### config.mk
export PLATFORM = asap7
export DESIGN_NAME = fpr_wb_arbiter_flat
export DESIGN_NICKNAME = d
export VERILOG_FILES = /design/src/rtl/fpr_wb_arbiter_if.sv /design/src/rtl/fpr_wb_arbiter.sv /design/src/flat_wrapper.sv
export SDC_FILE = /design/constraint.sdc
export NUM_CORES = 1
export LEC_CHECK = 0
export ABC_AREA = 0
export BUFFER_PORTS_ARGS = -buffer_cell BUFx2_ASAP7_75t_R
export CAP_MARGIN = 20
export CORE_AREA = 1 1 14.3 14.5
export CORNER = TC
export DETAILED_ROUTE_END_ITERATION = 16
export DIE_AREA = 0 0 15.3 15.5
export PLACE_DENSITY = 0.66
export REMOVE_ABC_BUFFERS = 1
export SLEW_MARGIN = 20
export SYNTH_ARGS = -nofsm -noshare
export SYNTH_HDL_FRONTEND = slang
export SYNTH_SLANG_ARGS = --single-unit
export TNS_END_PERCENT = 50
### constraint.sdc
# times in ps, capacitances in fF
create_clock -name clk -period 565 [get_ports clk]
set_input_delay 113 -clock clk [delete_from_list [all_inputs] [get_ports clk]]
set_output_delay 113 -clock clk [all_outputs]
set_load 2 [all_outputs]
### src/rtl/fpr_wb_arbiter_if.sv
// rtl/fpr_wb_arbiter_if.sv - bus bundle for the FP register file writeback arbiter
interface fpr_wb_arbiter_if #(
  parameter int DATA_W = 32,
  parameter int ADDR_W = 5
);
  // Requester 0: FPU result
  logic              req0_valid;
  logic              req0_ready;
  logic [ADDR_W-1:0] req0_addr;
  logic [DATA_W-1:0] req0_data;
  // Requester 1: FP load data
  logic              req1_valid;
  logic              req1_ready;
  logic [ADDR_W-1:0] req1_addr;
  logic [DATA_W-1:0] req1_data;
  // Decode issue into the pending-write scoreboard
  logic              iss_valid;
  logic              iss_ready;
  logic [ADDR_W-1:0] iss_rd;
  // Source operand hazard lookup
  logic [ADDR_W-1:0] rs_addr;
  logic [ADDR_W-1:0] rt_addr;
  logic              rs_busy;
  logic              rt_busy;
  // Register file write port
  logic              wr_en;
  logic [ADDR_W-1:0] wr_addr;
  logic [DATA_W-1:0] wr_data;
  // Sticky protocol error
  logic              err;

  // Arbiter side
  modport slave (
    input  req0_valid, req0_addr, req0_data,
    output req0_ready,
    input  req1_valid, req1_addr, req1_data,
    output req1_ready,
    input  iss_valid, iss_rd,
    output iss_ready,
    input  rs_addr, rt_addr,
    output rs_busy, rt_busy,
    output wr_en, wr_addr, wr_data,
    output err
  );

  // Requester / decode / register file side
  modport master (
    output req0_valid, req0_addr, req0_data,
    input  req0_ready,
    output req1_valid, req1_addr, req1_data,
    input  req1_ready,
    output iss_valid, iss_rd,
    input  iss_ready,
    output rs_addr, rt_addr,
    input  rs_busy, rt_busy,
    input  wr_en, wr_addr, wr_data,
    input  err
  );
endinterface

### src/rtl/fpr_wb_arbiter.sv
// rtl/fpr_wb_arbiter.sv - round-robin writeback arbiter with pending-write scoreboard
module fpr_wb_arbiter #(
  parameter int DATA_W = 32,
  parameter int ADDR_W = 5
) (
  input  logic             clk,
  input  logic             reset,
  fpr_wb_arbiter_if.slave  bus
);

  localparam int DEPTH = 2 ** ADDR_W;

  // Arbitration history: reset to 1 so requester 0 wins the first contest
  logic              r_last_grant;
  // One bit per FP register: a write to it has been issued but not yet written
  logic [DEPTH-1:0]  r_busy;
  logic              r_wr_en;
  logic [ADDR_W-1:0] r_wr_addr;
  logic [DATA_W-1:0] r_wr_data;
  logic              r_err;

  logic              w_grant0;
  logic              w_grant1;
  logic              w_xfer;
  logic [ADDR_W-1:0] w_xfer_addr;
  logic [DATA_W-1:0] w_xfer_data;
  logic              w_xfer_pending;
  logic              w_issue;
  logic [DEPTH-1:0]  w_set_mask;
  logic [DEPTH-1:0]  w_clr_mask;

  // Round-robin grant: a lone requester wins, on contention the one not granted last wins
  always_comb begin
    w_grant0 = 1'b0;
    w_grant1 = 1'b0;
    if (bus.req0_valid && bus.req1_valid) begin
      w_grant0 = r_last_grant;
      w_grant1 = !r_last_grant;
    end else begin
      w_grant0 = bus.req0_valid;
      w_grant1 = bus.req1_valid;
    end
  end

  // Select the winning write; grant implies valid, so a grant is a transfer
  always_comb begin
    w_xfer         = w_grant0 || w_grant1;
    w_xfer_addr    = w_grant1 ? bus.req1_addr : bus.req0_addr;
    w_xfer_data    = w_grant1 ? bus.req1_data : bus.req0_data;
    w_xfer_pending = r_busy[w_xfer_addr];
    w_issue        = bus.iss_valid && !r_busy[bus.iss_rd];
  end

  // Decode the scoreboard set (issue) and clear (transfer) one-hot masks
  always_comb begin
    w_set_mask = '0;
    w_clr_mask = '0;
    for (int i = 0; i < DEPTH; i++) begin
      w_set_mask[i] = w_issue && (bus.iss_rd == ADDR_W'(i));
      w_clr_mask[i] = w_xfer && (w_xfer_addr == ADDR_W'(i));
    end
  end

  // Register the granted write onto the file port; address and data hold when idle
  always_ff @(posedge clk or negedge reset) begin
    if (!reset) begin
      r_wr_en      <= 1'b0;
      r_wr_addr    <= '0;
      r_wr_data    <= '0;
      r_last_grant <= 1'b1;
    end else begin
      r_wr_en <= w_xfer;
      if (w_xfer) begin
        r_wr_addr    <= w_xfer_addr;
        r_wr_data    <= w_xfer_data;
        r_last_grant <= w_grant1;
      end
    end
  end

  // Scoreboard update: clear then set, so a same-index set takes priority
  always_ff @(posedge clk or negedge reset) begin
    if (!reset) begin
      r_busy <= '0;
    end else begin
      r_busy <= (r_busy & ~w_clr_mask) | w_set_mask;
    end
  end

  // Flag a write to a register with no outstanding issue; sticky until reset
  always_ff @(posedge clk or negedge reset) begin
    if (!reset) begin
      r_err <= 1'b0;
    end else if (w_xfer && !w_xfer_pending) begin
      r_err <= 1'b1;
    end
  end

  assign bus.req0_ready = w_grant0;
  assign bus.req1_ready = w_grant1;
  assign bus.iss_ready  = !r_busy[bus.iss_rd];

  // The write-port term covers the cycle where data is on the port but not yet readable
  assign bus.rs_busy = r_busy[bus.rs_addr] || (r_wr_en && (r_wr_addr == bus.rs_addr));
  assign bus.rt_busy = r_busy[bus.rt_addr] || (r_wr_en && (r_wr_addr == bus.rt_addr));

  assign bus.wr_en   = r_wr_en;
  assign bus.wr_addr = r_wr_addr;
  assign bus.wr_data = r_wr_data;
  assign bus.err     = r_err;

endmodule

### src/flat_wrapper.sv
// flat-port wrapper written by rule: the top's interface ports become plain ports
module fpr_wb_arbiter_flat 
#(
  parameter int DATA_W = 32,
  parameter int ADDR_W = 5
)
  (clk, reset, bus_req0_valid, bus_req0_addr, bus_req0_data, bus_req0_ready, bus_req1_valid, bus_req1_addr, bus_req1_data, bus_req1_ready, bus_iss_valid, bus_iss_rd, bus_iss_ready, bus_rs_addr, bus_rt_addr, bus_rs_busy, bus_rt_busy, bus_wr_en, bus_wr_addr, bus_wr_data, bus_err);
  fpr_wb_arbiter_if #(.DATA_W(DATA_W), .ADDR_W(ADDR_W)) bus_i ();
  input  logic clk;
  input  logic reset;
  input wire logic [$bits(bus_i.req0_valid)-1:0] bus_req0_valid;
  input wire logic [$bits(bus_i.req0_addr)-1:0] bus_req0_addr;
  input wire logic [$bits(bus_i.req0_data)-1:0] bus_req0_data;
  output wire logic [$bits(bus_i.req0_ready)-1:0] bus_req0_ready;
  input wire logic [$bits(bus_i.req1_valid)-1:0] bus_req1_valid;
  input wire logic [$bits(bus_i.req1_addr)-1:0] bus_req1_addr;
  input wire logic [$bits(bus_i.req1_data)-1:0] bus_req1_data;
  output wire logic [$bits(bus_i.req1_ready)-1:0] bus_req1_ready;
  input wire logic [$bits(bus_i.iss_valid)-1:0] bus_iss_valid;
  input wire logic [$bits(bus_i.iss_rd)-1:0] bus_iss_rd;
  output wire logic [$bits(bus_i.iss_ready)-1:0] bus_iss_ready;
  input wire logic [$bits(bus_i.rs_addr)-1:0] bus_rs_addr;
  input wire logic [$bits(bus_i.rt_addr)-1:0] bus_rt_addr;
  output wire logic [$bits(bus_i.rs_busy)-1:0] bus_rs_busy;
  output wire logic [$bits(bus_i.rt_busy)-1:0] bus_rt_busy;
  output wire logic [$bits(bus_i.wr_en)-1:0] bus_wr_en;
  output wire logic [$bits(bus_i.wr_addr)-1:0] bus_wr_addr;
  output wire logic [$bits(bus_i.wr_data)-1:0] bus_wr_data;
  output wire logic [$bits(bus_i.err)-1:0] bus_err;
  assign bus_i.req0_valid = bus_req0_valid;
  assign bus_i.req0_addr = bus_req0_addr;
  assign bus_i.req0_data = bus_req0_data;
  assign bus_req0_ready = bus_i.req0_ready;
  assign bus_i.req1_valid = bus_req1_valid;
  assign bus_i.req1_addr = bus_req1_addr;
  assign bus_i.req1_data = bus_req1_data;
  assign bus_req1_ready = bus_i.req1_ready;
  assign bus_i.iss_valid = bus_iss_valid;
  assign bus_i.iss_rd = bus_iss_rd;
  assign bus_iss_ready = bus_i.iss_ready;
  assign bus_i.rs_addr = bus_rs_addr;
  assign bus_i.rt_addr = bus_rt_addr;
  assign bus_rs_busy = bus_i.rs_busy;
  assign bus_rt_busy = bus_i.rt_busy;
  assign bus_wr_en = bus_i.wr_en;
  assign bus_wr_addr = bus_i.wr_addr;
  assign bus_wr_data = bus_i.wr_data;
  assign bus_err = bus_i.err;
  fpr_wb_arbiter #(.DATA_W(DATA_W), .ADDR_W(ADDR_W)) u_core (.clk(clk), .reset(reset), .bus(bus_i));
endmodule
### asap7_excerpts/config.mk
# Excerpt of asap7/config.mk
# A value set with ?= is a default, which the design's own settings replace.
export DONT_USE_CELLS          = *x1p*_ASAP7* *xp*_ASAP7*
export DONT_USE_CELLS          += SDF* ICG*
export IO_PLACER_H             ?= M4
export IO_PLACER_V             ?= M5
export PLACE_DENSITY ?= 0.60
export MIN_ROUTING_LAYER       ?= M2
export MIN_CLK_ROUTING_LAYER   ?= M4
export MAX_ROUTING_LAYER       ?= M7
### asap7_excerpts/tech.lef
# Excerpt of asap7/lef/asap7_tech_1x_201209.lef
LAYER M2
  TYPE ROUTING ;
  DIRECTION HORIZONTAL ;
  WIDTH 0.018 ;
  PITCH 0.045 0.036 ;
END M2
LAYER M3
  TYPE ROUTING ;
  DIRECTION VERTICAL ;
  PITCH 0.036 ;
  WIDTH 0.018 ;
END M3
LAYER M4
  TYPE ROUTING ;
  DIRECTION HORIZONTAL ;
  PITCH 0.048 ;
  WIDTH 0.024 ;
END M4
LAYER M5
  TYPE ROUTING ;
  DIRECTION VERTICAL ;
  PITCH 0.048 ;
  WIDTH 0.024 ;
END M5
LAYER M6
  TYPE ROUTING ;
  DIRECTION HORIZONTAL ;
  PITCH 0.064 ;
  WIDTH 0.032 ;
END M6
LAYER M7
  TYPE ROUTING ;
  DIRECTION VERTICAL ;
  PITCH 0.064 ;
  WIDTH 0.032 ;
  TYPE ROUTING ;
  DIRECTION VERTICAL ;
END M7
# Excerpt of asap7/lef/asap7sc7p5t_28_R_1x_220121a.lef
SITE asap7sc7p5t
  CLASS CORE ;
  SIZE 0.054 BY 0.270 ;
END asap7sc7p5t
### asap7_excerpts/setRC.tcl
# Excerpt of asap7/setRC.tcl
# kohm/um and fF/um, for estimates until the routed wires are extracted.
set_layer_rc -layer M2 -resistance 4.62311E-02 -capacitance 1.84542E-01
set_layer_rc -layer M3 -resistance 3.63251E-02 -capacitance 1.53955E-01
set_layer_rc -layer M4 -resistance 2.03083E-02 -capacitance 1.89434E-01
set_layer_rc -layer M5 -resistance 1.93005E-02 -capacitance 1.71593E-01
set_layer_rc -layer M6 -resistance 1.18619E-02 -capacitance 1.76146E-01
set_layer_rc -layer M7 -resistance 1.25311E-02 -capacitance 1.47030E-01
set_wire_rc -signal -resistance 3.23151E-02 -capacitance 1.73323E-01
set_wire_rc -clock -resistance 5.13971E-02 -capacitance 1.44549E-01
### asap7_excerpts/cells.lib
/* Excerpt of the cell library that the flow read, with its values unchanged. Cells: for some kinds
   of gate, the type with the most instances after synthesis (run 1). Some cells of the worst setup
   path after layout (run 1) are included. Delay tables are given for some arcs of that path, cut to
   the rows and columns near its slews and loads. Where several tables fit an arc's edges, the
   slowest sets its delay; tables that set no delay on this path are left out. All files have the
   units and conditions of the first. Everything else is left out. */
/* asap7/lib/NLDM/asap7sc7p5t_AO_RVT_TT_nldm_211120.lib.gz */
library (asap7sc7p5t_AO_RVT_TT_nldm_211120) {
  delay_model : table_lookup;
  capacitive_load_unit (1,ff);
  leakage_power_unit : "1pW";
  time_unit : "1ps";
  voltage_unit : "1V";
  nom_temperature : 25;
  nom_voltage : 0.7;
  operating_conditions (PVT_0P7V_25C) {
    process : 1;
    temperature : 25;
    voltage : 0.7;
  }
  cell (AO21x1_ASAP7_75t_R) {
    area : 0.08748;
    leakage_power () {
      value : 121.333;
    }
    pin (Y) {
      direction : output;
      function : "(A1 * A2) + (B)";
      max_capacitance : 46.08;
    }
    pin (A1) {
      direction : input;
      capacitance : 0.556025;
    }
    pin (A2) {
      direction : input;
      capacitance : 0.57002;
    }
    pin (B) {
      direction : input;
      capacitance : 0.570737;
    }
  }
}
/* asap7/lib/NLDM/asap7sc7p5t_INVBUF_RVT_TT_nldm_220122.lib.gz */
library (asap7sc7p5t_INVBUF_RVT_TT_nldm_211120) {
  lu_table_template (delay_template_7x7_x1) {
    variable_1 : input_net_transition;
    variable_2 : total_output_net_capacitance;
  }
  cell (BUFx2_ASAP7_75t_R) {
    area : 0.0729;
    pin (Y) {
      direction : output;
      function : "A";
      max_capacitance : 92.16;
      timing () {
        related_pin : "A";
        timing_sense : positive_unate;
        timing_type : combinational;
        cell_rise (delay_template_7x7_x1) {
          index_1 ("5, 10, 20");
          index_2 ("1.44, 2.88, 5.76, 11.52, 23.04, 46.08, 92.16");
          values ( \
            "17.1391, 20.4947, 26.5415, 38.1179, 60.9729, 106.576, 197.685", \
            "18.9382, 22.2233, 28.3809, 39.8884, 62.7182, 108.327, 199.436", \
            "22.2077, 25.515, 31.5351, 43.0399, 65.9169, 111.526, 202.637" \
          );
        }
      }
    }
    pin (A) {
      direction : input;
      capacitance : 0.534279;
    }
  }
  cell (INVx1_ASAP7_75t_R) {
    area : 0.04374;
    leakage_power () {
      value : 51.1588;
    }
    pin (Y) {
      direction : output;
      function : "!A";
      max_capacitance : 46.08;
      timing () {
        related_pin : "A";
        timing_sense : negative_unate;
        timing_type : combinational;
        cell_rise (delay_template_7x7_x1) {
          index_1 ("10, 20");
          index_2 ("0.72, 1.44");
          values ( \
            "8.69936, 11.6159", \
            "11.5932, 15.2686" \
          );
        }
      }
    }
    pin (A) {
      direction : input;
      capacitance : 0.619928;
    }
  }
}
/* asap7/lib/NLDM/asap7sc7p5t_OA_RVT_TT_nldm_211120.lib.gz */
library (asap7sc7p5t_OA_RVT_TT_nldm_211120) {
  lu_table_template (delay_template_7x7_x1) {
    variable_1 : input_net_transition;
    variable_2 : total_output_net_capacitance;
  }
  cell (OA211x2_ASAP7_75t_R) {
    area : 0.11664;
    leakage_power () {
      value : 158.446;
    }
    pin (Y) {
      direction : output;
      function : "(A1 * B * C) + (A2 * B * C)";
      max_capacitance : 92.16;
      timing () {
        related_pin : "B";
        timing_sense : positive_unate;
        timing_type : combinational;
        when : "(A1 * A2 * C)";
        cell_fall (delay_template_7x7_x1) {
          index_1 ("10, 20, 40");
          index_2 ("1.44, 2.88");
          values ( \
            "36.8354, 40.8781", \
            "40.1358, 44.159", \
            "47.7278, 51.6978" \
          );
        }
      }
    }
    pin (A1) {
      direction : input;
      capacitance : 0.488092;
    }
    pin (A2) {
      direction : input;
      capacitance : 0.516908;
    }
    pin (B) {
      direction : input;
      capacitance : 0.393812;
    }
    pin (C) {
      direction : input;
      capacitance : 0.404454;
    }
  }
  cell (OA22x2_ASAP7_75t_R) {
    area : 0.1458;
    pin (Y) {
      direction : output;
      function : "(A1 * B1) + (A1 * B2) + (A2 * B1) + (A2 * B2)";
      max_capacitance : 92.16;
      timing () {
        related_pin : "B1";
        timing_sense : positive_unate;
        timing_type : combinational;
        when : "(A1 * !A2 * !B2)";
        cell_fall (delay_template_7x7_x1) {
          index_1 ("5, 10, 20, 40");
          index_2 ("2.88, 5.76");
          values ( \
            "29.742, 35.7247", \
            "31.08, 37.0628", \
            "33.6711, 39.6545", \
            "38.6724, 44.6746" \
          );
        }
      }
    }
    pin (A1) {
      direction : input;
      capacitance : 0.547235;
    }
    pin (A2) {
      direction : input;
      capacitance : 0.585863;
    }
    pin (B1) {
      direction : input;
      capacitance : 0.500152;
    }
    pin (B2) {
      direction : input;
      capacitance : 0.554659;
    }
  }
}
/* asap7/lib/NLDM/asap7sc7p5t_SIMPLE_RVT_TT_nldm_211120.lib.gz */
library (asap7sc7p5t_SIMPLE_RVT_TT_nldm_211120) {
  lu_table_template (delay_template_7x7_x1) {
    variable_1 : input_net_transition;
    variable_2 : total_output_net_capacitance;
  }
  cell (NAND2x1_ASAP7_75t_R) {
    area : 0.08748;
    pin (Y) {
      direction : output;
      function : "(!A) + (!B)";
      max_capacitance : 46.08;
      timing () {
        related_pin : "A";
        timing_sense : negative_unate;
        timing_type : combinational;
        cell_fall (delay_template_7x7_x1) {
          index_1 ("40, 80, 160, 320");
          index_2 ("0.72, 1.44");
          values ( \
            "13.2224, 16.3091", \
            "16.2852, 20.5129", \
            "19.0939, 25.0875", \
            "19.7212, 28.5903" \
          );
        }
      }
    }
    pin (A) {
      direction : input;
      capacitance : 0.990183;
    }
    pin (B) {
      direction : input;
      capacitance : 0.990331;
    }
  }
  cell (OR3x1_ASAP7_75t_R) {
    area : 0.08748;
    pin (Y) {
      direction : output;
      function : "(A) + (B) + (C)";
      max_capacitance : 46.08;
      timing () {
        related_pin : "C";
        timing_sense : positive_unate;
        timing_type : combinational;
        cell_fall (delay_template_7x7_x1) {
          index_1 ("10, 20");
          index_2 ("0.72, 1.44");
          values ( \
            "29.074, 32.6708", \
            "31.1625, 34.7543" \
          );
        }
      }
    }
    pin (A) {
      direction : input;
      capacitance : 0.591509;
    }
    pin (B) {
      direction : input;
      capacitance : 0.553062;
    }
    pin (C) {
      direction : input;
      capacitance : 0.553348;
    }
  }
}
# [Yosys cells after proc, flatten, opt, wreduce, memory -nomap -nowiden]
# Cells that the tools add are included.
[totals] regBits=72 out_inout_bits=44
[op_classes] muxes=12 bitwise=3 n_lt_le_gt_ge=4 reduce_logical=77 eq_ne=64
[op_table] op="$eq 5x5->1 const B" count=32
[op_table] op="$eq 5x4->1 const B" count=16
[op_table] op="$logic_and 1x1->1" count=69
[op_table] op="$eq 5x3->1 const B" count=8
[op_table] op="$and 32x32->32" count=1
[op_table] op="$mux 32" count=1
[op_table] op="$not 32->32" count=1
[op_table] op="$or 32x32->32" count=1
[op_table] op="$lt 5x6->1 const B" count=4
[op_table] op="$bmux 1 s5" count=4
[op_table] op="$eq 5x2->1 const B" count=4
[op_table] op="$eq 5x1->1 const B" count=2
[op_table] op="$eq 5x5->1" count=2
[op_table] op="$logic_not 5->1" count=2
[op_table] op="$mux 1" count=6
[op_table] op="$mux 5" count=1
[op_table] op="$logic_not 1->1" count=3
[op_table] op="$logic_or 1x1->1" count=3

# [Depth between registers and ports, before layout]
# Gate-level depths: netlist (run 1).
[logic_depth] ltp_word=8 ltp_mapped=10 depth_no_buf=8

# [Worst setup path after synthesis (run 1)]
# OpenSTA, ideal clock, no wires.
[synth_path] path_type="input-to-output" start="input bus_iss_rd[1]" end="output bus_iss_ready" required_ps=452.0 path_stages=8 t_arrival_ps=299.6 setup_slack_ps=152.4 path_buffers=2 path_cell_list="BUFx6f -> BUFx4f -> NAND2x1 -> OA211x2 -> OR3x1 -> AO31x2 -> OA22x2 -> INVx1"
[synth_via] elab_chain_cells=3
[synth_lines] item="from (decl)" line_no="flat_wrapper.sv:20" source="input wire logic [$bits(bus_i.iss_rd)-1:0] bus_iss_rd;"
[synth_lines] item="$bmux 1 s5" line_no="fpr_wb_arbiter.sv:101" source="assign bus.iss_ready = !r_busy[bus.iss_rd];"
[synth_lines] item="$mux 1 (not written as such)" line_no="fpr_wb_arbiter.sv:101"
[synth_lines] item="$logic_not 1->1" line_no="fpr_wb_arbiter.sv:101"
[synth_lines] item="to (decl)" line_no="flat_wrapper.sv:21" source="output wire logic [$bits(bus_i.iss_ready)-1:0] bus_iss_ready;"
# No other way between the ends. The select of a mux whose other input is x is not followed.

# [Final worst setup path (run 1)]
# Same ends and word-level chain as after synthesis.

# [Use of the excerpt's cells after synthesis (run 1)]
[synth_cells_by_type] cell_type="INVx1" count=86 area_um2=3.762
[synth_cells_by_type] cell_type="OA211x2" count=79 area_um2=9.215
[synth_cells_by_type] cell_type="AO21x1" count=74 area_um2=6.474
[synth_cells_by_type] cell_type="NAND2x1" count=66 area_um2=5.774
[synth_cells_by_type] cell_type="OR3x1" count=39 area_um2=3.412
[synth_cells_by_type] cell_type="BUFx2" count=37 area_um2=2.697
[synth_cells_by_type] cell_type="OA22x2" count=2 area_um2=0.292
[synth_cells_by_type] cell_type="other types (26)" count=230 area_um2=45.781
[synth_cells_by_type] cell_type="all cells" count=613 area_um2=77.405

# [Slew, load and delay along the final worst setup path (run 1)]
# With extracted wires. A load is pins plus wire; the timer also models wire resistance, so a delay can differ from the table's value at that load.
[layout_path_start] path_type="input-to-output" input_arrival_ps=113.0
[layout_arcs] cell_type="BUFx2" arc="A to Y" edges="rise to rise" wire_delay_in_ps=0.1 in_slew_ps=0.3 load_cap_fF=28.47 cell_delay_ps=66.1
[layout_arcs] cell_type="NAND2x1" arc="A to Y" edges="rise to fall" wire_delay_in_ps=5.7 in_slew_ps=139.5 load_cap_fF=0.51 cell_delay_ps=16.8
[layout_arcs] cell_type="OA211x2" arc="B to Y" edges="fall to fall" wire_delay_in_ps=0.1 in_slew_ps=20.4 load_cap_fF=0.73 cell_delay_ps=38.3
[layout_arcs] cell_type="OR3x1" arc="C to Y" edges="fall to fall" wire_delay_in_ps=0.1 in_slew_ps=13.7 load_cap_fF=0.45 cell_delay_ps=28.5
[layout_arcs] cell_type="OA211x2" arc="B to Y" edges="fall to fall" wire_delay_in_ps=0.0 in_slew_ps=10.2 load_cap_fF=0.56 cell_delay_ps=34.4
[layout_arcs] cell_type="OA22x2" arc="B1 to Y" edges="fall to fall" wire_delay_in_ps=0.0 in_slew_ps=12.5 load_cap_fF=3.35 cell_delay_ps=32.6
[layout_arcs] cell_type="INVx1" arc="A to Y" edges="fall to rise" wire_delay_in_ps=0.3 in_slew_ps=18.8 load_cap_fF=0.85 cell_delay_ps=11.9
[layout_arcs] cell_type="BUFx2" arc="A to Y" edges="rise to rise" wire_delay_in_ps=0.1 in_slew_ps=13.0 load_cap_fF=2.19 cell_delay_ps=21.6
[layout_path_end] t_arrival_ps=369.7 required_ps=452.0 setup_slack_ps=82.3

==> metrics.md, run 1 <==
| Metric | Value |
|---|---|
| Worst-path clk slew | `25 ps` |
| Crit Path Class | `primary input to output pin` |
| Starting Density | `44.22%` |
| Fin. max-slew vios | `0` |
| PostCTS Resize Cnt | `0` |
| # rows | `49` |
| Area after DPL | `89.75 um^2` |
| Top Layer Used | `M5` |
| Cell Area, Synth | `77.41 um^2` |
| Area delta synth->final | `18.53%` |
| Initial drt markers | `141` |
| GPL Wtd Cong | `0.5978` |
| Largest family of logic cells by synthesized area | `compound AO/OA/AOI/OAI gates` |
| Inserted Diodes | `0` |
| Share of cells above drive strength 1 | `34.68%` |
| Vias in the first global route | `6170` |
| Die H | `15.50 um` |
| Setup TNS Final | `0 ps` |
| Final hold vios | `0` |
| Clock skew | `4.639 ps` |
| Critical Path Fanout Max | `35` |
| RSZ-0062 raised after global routing | `no` |
| Worst R2R Setup Slack | `138 ps` |
| WL per Instance | `2.299 um` |
| CP Capture Type | `output pin` |
| Routed wire length | `2.048 mm` |
| Top-count cell post-synth | `INVx1` |
| Die W | `15.30 um` |
| Startpoint types | `primary input` |
| Final cell area excluding filler cells | `91.75 um^2` |
| Maxcap violations | `0` |
| Fillcell total | `980` |
| Clock Path Buffers | `2` |
| DP HPWL | `1.560 mm` |
| Peak Freq | `2072 MHz` |
| Root Driver | `BUFx4` |
| XOR/XNOR Fraction of Synth Area | `0.8288%` |
| Worst-Skew Late Latency | `66 ps` |
| Cts hold-fix bufs | `0` |
| Layout Utilization | `52.42%` |
| Worst R2R Start | `u_core.r_last_grant` |
| Inserted Clock Buffers | `9` |
| Core area | `175.0 um^2` |
| Most area-consuming cells after synthesis | `DFFASRHQNx1, OA211x2, AO21x1, NAND2x1, OAI21x1` |
| Post-synthesis compound-gate area fraction | `37.09%` |
| Top cell type's share of synthesized area | `35.26%` |
| CP startpoint | `bus_iss_rd[1]` |
| Hold_sp | `u_core.bus.err` |
| Fin nets | `882` |
| Largest net degree at the start of global routing | `40` |
| M2 WL | `705 um` |
| Syn. warnings | `1` |
| Post-layout min period | `482.7 ps` |
| Via count | `6785` |
| Crit share post-route | `85.43%` |
| Mapped Cells | `613` |
| Max_slew headroom | `42.54%` |
| Leak pwr | `57.70 nW` |
| Top cells by count, synth | `INVx1, OA211x2, AO21x1, DFFASRHQNx1, NAND2x1` |
| Largest area contributor in the netlist | `DFFASRHQNx1` |
| Number of synthesized register bits | `72` |
| Routed M3 length | `1.020 mm` |
| Grt ovf | `0` |
| Sequential area share after synthesis | `35.26%` |
| Detailed-route DRC error count | `0` |
| Top_reg_cell synth | `DFFASRHQNx1` |
| Drt via density | `7.615` |
| Die ar. | `237.2 um^2` |
| Final setup vio count | `0` |
| Routed length on M4 | `201 um` |
| CTS H-tree depth | `3` |
| CTS tree | `built` |
| Gr usage total | `10.35%` |
| Worst-margin pin slew | `183.9 ps` |
| CP arrival | `370 ps` |
| Antenna-violating nets left | `0` |
| Asr flop ratio synth | `100.0%` |
| First-pass GRT wire length | `3.113 mm` |
| Post-synthesis simple-gate area fraction | `16.52%` |
| Post-synthesis cell type count | `33` |
| Power per cell area | `6710 nW/um^2` |
| Number of detailed-route iterations in the first pass | `6` |
| HP Class | `register to register` |
| Mean Syn Cell Area | `0.1263 um^2` |
| Worst path required time | `452 ps` |
| Status | `completed` |
| I/O Buffers | `137` |
| Setup Fix Bufs, Post-CTS | `0` |
| Peak supply drop | `1.638 mV` |
| Hold Slack | `56.70 ps` |
| Area share of fa/ha/maj cells after synthesis | `0%` |
| CTS Sinks | `72` |
| I/O pins | `138` |
-- stage by stage --
stage | instances | setup WS (ps) | power [mW]
after global routing | 891 | 73.81 | 0.6361
after floorplan | 635 | 74.19 | 0.4352
final | 891 | 82.29 | 0.6157
after CTS | 891 | 83.75 | 0.6144
after detailed placement | 875 | 84.96 | 0.5089
after global placement | 875 | 86.04 | 0.5055
-- metal layers --
metal / up-vias / track usage (%)
M1: 2473 / -
M2: 3668 / 23.01
M3: 524 / 20.50
M4: 120 / 2.720
M5: 0 / 4.530
M6: 0 / 0
M7: - / 0
-- power by group --
part	leakage, nW	switching, mW	internal [mW]
combinational	42.8	0.137	0.132
clock	2.21	0.0591	0.0481
sequential	12.7	0.0532	0.187
total	57.7	0.249	0.367
-- flip-flops by register name, indices dropped and copies added, names as in the netlist --
register / flops
u_core.bus.err: 1
u_core.bus.wr_addr: 5
u_core.bus.wr_data: 32
u_core.bus.wr_en: 1
u_core.r_busy: 32
u_core.r_last_grant: 1
-- layout make-up --
| cell class | count | area [um^2] | area share [%] |
|---|---|---|---|
| multi-input combinational | 403 | 42.14 | 45.92 |
| sequential | 72 | 27.29 | 29.75 |
| timing repair buffer | 142 | 10.42 | 11.36 |
| inverter | 88 | 3.893 | 4.243 |
| tie | 72 | 3.149 | 3.432 |
| tap | 98 | 2.858 | 3.115 |
| clock buffer | 12 | 1.371 | 1.494 |
| clock inverter | 4 | 0.6269 | 0.6833 |
-- cell families (layout without fill, tap and decap cells) --
| group | count (synthesis) | in the layout |
|---|---|---|
| AO/OA/AOI/OAI | 255 | 255 |
| XOR/XNOR | 4 | 4 |
| buffers and inverters | 137 | 246 |
| flip-flops | 72 | 72 |
| other | 1 | 72 |
| AND/OR/NAND/NOR | 144 | 144 |
-- critical path: stages --
cell     delay, ps
BUFx2           66
NAND2x1         17
OA211x2         38
OR3x1           28
OA211x2         34
OA22x2          33
INVx1           12
BUFx2           22
-- final timing paths --
path,endpoint,cells past startpoint
max,bus_iss_ready,8
min,u_core.bus.err,1
max reg2reg,u_core.bus.err,7
min reg2reg,u_core.bus.err,1
max in group asynchronous,u_core.r_busy[16],2
min in group asynchronous,u_core.bus.wr_data[2],1
-- layout by cell type, fill, tap and decap left out, types with 2 or more instances in the layout --
cell         count
BUFx2          138
INVx1           86
OA211x2         79
AO21x1          74
DFFASRHQNx1     72
TIEHIx1         72
NAND2x1         66
OR3x1           39
OAI21x1         36
AO32x1          33
AND3x1          18
OA21x2          13
BUFx4            9
AO211x2          8
NOR2x1           7
AND2x2           5
OR4x1            5
BUFx3            5
XOR2x2           4
AOI21x1          3
AO31x2           2
OA22x2           2
AO221x1          2
Power figures use the tool's default switching activity.
==> run 2, diff against run 1 <==
--- a/config.mk
+++ b/config.mk
@@ -5,13 +5,13 @@
 export SDC_FILE = /design/constraint.sdc
 export NUM_CORES = 1
 export LEC_CHECK = 0
-export ABC_AREA = 0
+export ABC_AREA = 1
 export BUFFER_PORTS_ARGS = -buffer_cell BUFx2_ASAP7_75t_R
 export CAP_MARGIN = 20
-export CORE_AREA = 1 1 14.3 14.5
+export CORE_AREA = 1 1 14.6 14.8
 export CORNER = TC
 export DETAILED_ROUTE_END_ITERATION = 16
-export DIE_AREA = 0 0 15.3 15.5
+export DIE_AREA = 0 0 15.6 15.8
 export PLACE_DENSITY = 0.66
 export REMOVE_ABC_BUFFERS = 1
 export SLEW_MARGIN = 20
==> metrics.md, run 2 <==
| Metric | Value |
|---|---|
| Crit share post-route | `86.69%` |
| Sequential area share after synthesis | `33.49%` |
| Top cells by count, synth | `AO21x1, INVx1, DFFASRHQNx1, OAI21x1, NOR2x1` |
| Clock Path Buffers | `2` |
| CTS H-tree depth | `3` |
| Die ar. | `246.5 um^2` |
| Fin. max-slew vios | `0` |
| Syn. warnings | `1` |
| Die H | `15.80 um` |
| Comb pwr share | `42.6%` |
| Worst-margin pin slew | `185.1 ps` |
| Number of synthesized register bits | `72` |
| Slowest stage delay, CP | `69 ps` |
| Top-count cell post-synth | `AO21x1` |
| Crit path max-delay family | `buffers and inverters` |
| Area delta synth->final | `18.39%` |
| Worst-path clk slew | `24 ps` |
| Clock skew | `5.251 ps` |
| GPL Wtd Cong | `0.5902` |
| Placed cells | `936` |
| Share of cells above drive strength 1 | `27.97%` |
| I/O pins | `138` |
| Drt via density | `7.399` |
| Sequential share of power | `42.0%` |
| Cts hold-fix bufs | `0` |
| Inserted Diodes | `0` |
| Root Driver | `BUFx4` |
| Mapped Cells | `662` |
| Antenna-violating nets left | `0` |
| Core area | `183.0 um^2` |
| Worst-Skew Late Latency | `65 ps` |
| Setup TNS Final | `0 ps` |
| RSZ-0062 raised after global routing | `no` |
| Crit Path Class | `primary input to output pin` |
| PostCTS Resize Cnt | `0` |
| Inserted Clock Buffers | `9` |
| Largest net degree at the start of global routing | `40` |
| HP Class | `register to register` |
| Net Sw Power | `0.2624 mW` |
| Most area-consuming cells after synthesis | `DFFASRHQNx1, AO21x1, OAI21x1, NOR2x1, AO32x1` |
| Final setup margin | `75.20 ps` |
| Top_reg_cell synth | `DFFASRHQNx1` |
| Grt ovf | `0` |
| Max_slew headroom | `42.15%` |
| Final std cells w/o fill | `951` |
| Crit. path cell count | `10` |
| Leak pwr | `59.76 nW` |
| Mean Syn Cell Area | `0.1231 um^2` |
| Net Sw Frac | `43.60%` |
| Vias in the first global route | `6617` |
| R2R cell count | `7` |
| Maxcap violations | `0` |
| Leading cell type in the layout, fill and taps excluded | `BUFx2` |
| Critical-path cell list | `BUFx2 -> INVx1 -> AO21x1 -> AO21x1 -> NAND2x1 -> OAI21x1 -> OAI21x1 -> NOR2x1 -> OAI21x1 -> BUFx2` |
| I/O Buffers | `137` |
| Clk pwr share | `15.4%` |
| Power per cell area | `6237 nW/um^2` |
| Post-synthesis cell type count | `32` |
| Final hold vios | `0` |
| Final setup vio count | `0` |
| Worst R2R Setup Slack | `169 ps` |
| Number of detailed-route iterations in the first pass | `4` |
| DP HPWL | `1.670 mm` |
| Worst path required time | `452 ps` |
| Top cell type's share of synthesized area | `33.49%` |
| Most frequent CP cell | `OAI21x1` |
| Peak supply drop | `1.527 mV` |
| Gr usage total | `10.79%` |
| Via count | `7036` |
| CP Capture Type | `output pin` |
| Most frequent cells in the layout | `BUFx2, AO21x1, INVx1` |
| Fin nets | `941` |
| Largest area contributor in the netlist | `DFFASRHQNx1` |
| Starting Density | `44.54%` |
| First-pass GRT wire length | `3.377 mm` |
| Cell internal pwr | `0.3393 mW` |
| CTS tree | `built` |
| Initial drt markers | `193` |
| Cell Area, Synth | `81.50 um^2` |
| WL per Instance | `2.310 um` |
| CP arrival | `377 ps` |
| Critical-path top delay cell | `INVx1` |
| Critical Path Fanout Max | `17` |
| Asr flop ratio synth | `100.0%` |
| Routed wire length | `2.197 mm` |
| Die W | `15.60 um` |
| Setup Fix Bufs, Post-CTS | `0` |
| CTS Sinks | `72` |
| Dpl ws | `51.97 ps` |
| Post-layout min period | `489.8 ps` |
| # rows | `50` |
| Peak Freq | `2042 MHz` |
| Status | `completed` |
| WHS Path Cells | `3` |
| Startpoint types | `primary input` |
| Worst path bufs/invs | `3` |
| Detailed-route DRC error count | `0` |
-- run 2: metrics by stage --
| stage | cell area [um^2] | util [%] | power [mW] | hold slack, ps |
|---|---|---|---|---|
| 2_1_floorplan | 81.34 | - | 0.4391 | 69.80 |
| 3_3_place_gp | 94.83 | 51.82 | 0.5065 | 69.87 |
| 3_5_place_dp | 94.83 | 51.82 | 0.5104 | 70.07 |
| 4_1_cts | 96.49 | 52.73 | 0.6005 | 69.54 |
| 5_1_grt | 96.49 | 52.73 | 0.6222 | 73.05 |
| 6_report | 96.49 | 52.73 | 0.6018 | 70.36 |
-- run 2: cells by family (layout without fill, tap and decap cells) --
| family | after synthesis | in the layout | synth area share [%] |
|---|---|---|---|
| XOR/XNOR | 2 | 2 | 0.3936 |
| AND/OR/NAND/NOR | 180 | 180 | 20.54 |
| AO/OA/AOI/OAI | 279 | 279 | 36.71 |
| other | 1 | 72 | 0.05367 |
| flip-flops | 72 | 72 | 33.49 |
| buffers and inverters | 128 | 246 | 8.819 |
-- run 2: path summary, 6_finish.rpt --
path | from | end
min in group asynchronous | reset | u_core.r_busy[17]
setup / recovery | bus_rt_addr[0] | bus_rt_busy
hold / removal | u_core.bus.err | u_core.bus.err
setup reg to reg | u_core.r_last_grant | u_core.r_busy[19]
hold reg to reg | u_core.bus.err | u_core.bus.err
max in group asynchronous | reset | u_core.r_busy[5]
-- run 2: cell type report --
| cell class | count | area (um^2) |
|---|---|---|
| clock buffer | 9 | 0.9185 |
| tap | 100 | 2.916 |
| fill | 1024 | 86.49 |
| timing repair buffer | 143 | 10.57 |
| inverter | 88 | 3.922 |
| clock inverter | 6 | 0.7436 |
| sequential | 72 | 27.29 |
| multi-input combinational | 461 | 46.98 |
| tie | 72 | 3.149 |
-- run 2: worst register-to-register path, delay by kind of cell (launching register included) --
kind	cells	stage delay, ps
compound gates	4	170
flops	1	65
simple gates	2	80
buf+inv	1	62
-- run 2: metal layers --
layer  vias up  GRT usage (%)  wire (um)
M1        2583              -          -
M2        3800          23.83        770
M3         538          21.99       1079
M4         115          2.385        214
M5           0          4.587        133
M6           0              0          0
M7           -              0          0
-- run 2: power groups by stage --
stage          Clock, mW  Sequential, mW  Combinational [mW]
6_report          0.0929           0.253               0.256
5_1_grt           0.0989           0.255               0.268
4_1_cts           0.0939           0.251               0.255
3_5_place_dp           0           0.256               0.255
3_3_place_gp           0           0.255               0.251
2_1_floorplan          0           0.238               0.201
==> run 3, diff against run 2 <==
--- a/config.mk
+++ b/config.mk
@@ -8,10 +8,10 @@
 export ABC_AREA = 1
 export BUFFER_PORTS_ARGS = -buffer_cell BUFx2_ASAP7_75t_R
 export CAP_MARGIN = 20
-export CORE_AREA = 1 1 14.6 14.8
+export CORE_AREA = 1 1 20.2 10.9
 export CORNER = TC
 export DETAILED_ROUTE_END_ITERATION = 16
-export DIE_AREA = 0 0 15.6 15.8
+export DIE_AREA = 0 0 21.2 11.9
 export PLACE_DENSITY = 0.66
 export REMOVE_ABC_BUFFERS = 1
 export SLEW_MARGIN = 20
==> metrics.md, run 3 (same netlist as run 2, synthesis figures left out) <==
| Metric | Value |
|---|---|
| Fillcell total | `1030` |
| Gr usage total | `11.47%` |
| Most frequent cells in the layout | `BUFx2, AO21x1, INVx1` |
| Fin. max-slew vios | `0` |
| Final setup vio count | `0` |
| Layout Utilization | `51.70%` |
| Largest net degree at the start of global routing | `39` |
| Crit path max-delay family | `buffers and inverters` |
| Setup Fix Bufs, Post-CTS | `0` |
| Worst path required time | `452 ps` |
| Final hold vios | `0` |
| Cts hold-fix bufs | `0` |
| GPL Wtd Cong | `0.6123` |
| Max_slew headroom | `40.63%` |
| Worst-margin pin slew | `190.0 ps` |
| Startpoint types | `primary input` |
| Clock Path Buffers | `2` |
| Grt ovf | `0` |
| Placed cells | `911` |
| Worst path bufs/invs | `3` |
| Leading cell type in the layout, fill and taps excluded | `BUFx2` |
| Via count | `7427` |
| CTS Sinks | `72` |
| I/O Buffers | `137` |
| Initial drt markers | `148` |
| Peak Freq | `1912 MHz` |
| Drt via density | `8.012` |
| I/O pins | `138` |
| Core area | `186.3 um^2` |
| Antenna-violating nets left | `0` |
| Number of detailed-route iterations in the first pass | `4` |
| Final cell area excluding filler cells | `96.33 um^2` |
| Dpl ws | `53.43 ps` |
| Area after DPL | `94.22 um^2` |
| Worst-path clk slew | `25 ps` |
| Peak supply drop | `1.656 mV` |
| Starting Density | `43.74%` |
| Maxcap violations | `0` |
| Most frequent CP cell | `AO21x1` |
| DP HPWL | `1.888 mm` |
| Critical-path cell list | `BUFx2 -> INVx1 -> AO21x1 -> AO21x1 -> AO21x1 -> AO21x1 -> NAND2x1 -> OAI21x1 -> NAND2x1 -> BUFx2` |
| Area delta synth->final | `18.19%` |
| Die H | `11.90 um` |
| Slowest stage delay, CP | `75 ps` |
| Die W | `21.20 um` |
| Worst-Skew Late Latency | `67 ps` |
| Final std cells w/o fill | `927` |
| Crit share post-route | `92.56%` |
| Setup TNS Final | `0 ps` |
| Routed wire length | `2.367 mm` |
| Worst R2R Setup Slack | `188 ps` |
| RSZ-0062 raised after global routing | `no` |
| Critical Path Fanout Max | `17` |
| HP Class | `primary input to async pin` |
| CTS tree | `built` |
| Post-layout min period | `523.0 ps` |
| Leak pwr | `60.69 nW` |
| CTS H-tree depth | `3` |
| Inserted Clock Buffers | `9` |
| CP Capture Type | `output pin` |
| Clock skew | `5.530 ps` |
| Final setup margin | `42.03 ps` |
| # rows | `36` |
| WL per Instance | `2.553 um` |
| Die ar. | `252.3 um^2` |
| Vias in the first global route | `6585` |
| Critical-path top delay cell | `INVx1` |
| PostCTS Resize Cnt | `0` |
| Detailed-route DRC error count | `0` |
| CP arrival | `410 ps` |
| Inserted Diodes | `0` |
| Root Driver | `BUFx4` |
| Share of cells above drive strength 1 | `28.30%` |
| Power per cell area | `6584 nW/um^2` |
| Status | `completed` |
| First-pass GRT wire length | `3.594 mm` |
| Crit Path Class | `primary input to output pin` |
| Fin nets | `944` |
==> run 3: area by class of cell <==
cell class                      instances  area, um^2  share of cell area, %
Clock buffer                           12       1.531                  1.589
Clock inverter                          4      0.5832                 0.6054
Inverter                               88       3.922                  4.071
Multi-Input combinational cell        461       46.98                  48.77
Sequential cell                        72       27.29                  28.33
Tap cell                               72       2.100                  2.180
Tie cell                               72       3.149                  3.269
Timing Repair Buffer                  146       10.77                  11.19
==> run 3: metrics by stage <==
| step | hold WS (ps) | power [mW] |
|---|---|---|
| after floorplan | 69.80 | 0.4391 |
| after global placement | 68.50 | 0.5152 |
| after detailed placement | 68.74 | 0.5186 |
| after CTS | 67.80 | 0.6309 |
| after global routing | 66.07 | 0.6541 |
| final | 63.01 | 0.6342 |
==> run 3: path summary, 6_finish.rpt <==
kind	startpoint	end	cells past startpoint
worst max-delay path	bus_rs_addr[0]	bus_rs_busy	10
worst min-delay path	reset	u_core.bus.wr_data[17]	1
worst max register to register	u_core.r_last_grant	u_core.r_busy[2]	8
worst min register to register	u_core.bus.err	u_core.bus.err	3
max in group asynchronous	reset	u_core.r_busy[2]	2
min in group clk	u_core.bus.err	u_core.bus.err	3
==> run 3: report_power, final <==
group          switching, mW  internal, mW
Clock                 0.0594        0.0547
Combinational          0.141         0.118
Sequential            0.0740         0.187
Total                  0.274         0.360
==> run 3: metal layers <==
metal / up-vias / routed length [um] / track usage (%) / part of all wire [%]
M7: - / 0 / 0 / 0
M6: 0 / 15 / 0.6056 / 0.63
M5: 12 / 101 / 3.430 / 4.3
M4: 141 / 359 / 5.442 / 15
M3: 721 / 956 / 18.98 / 40
M2: 3963 / 933 / 28.46 / 39
M1: 2590 / - / - / -
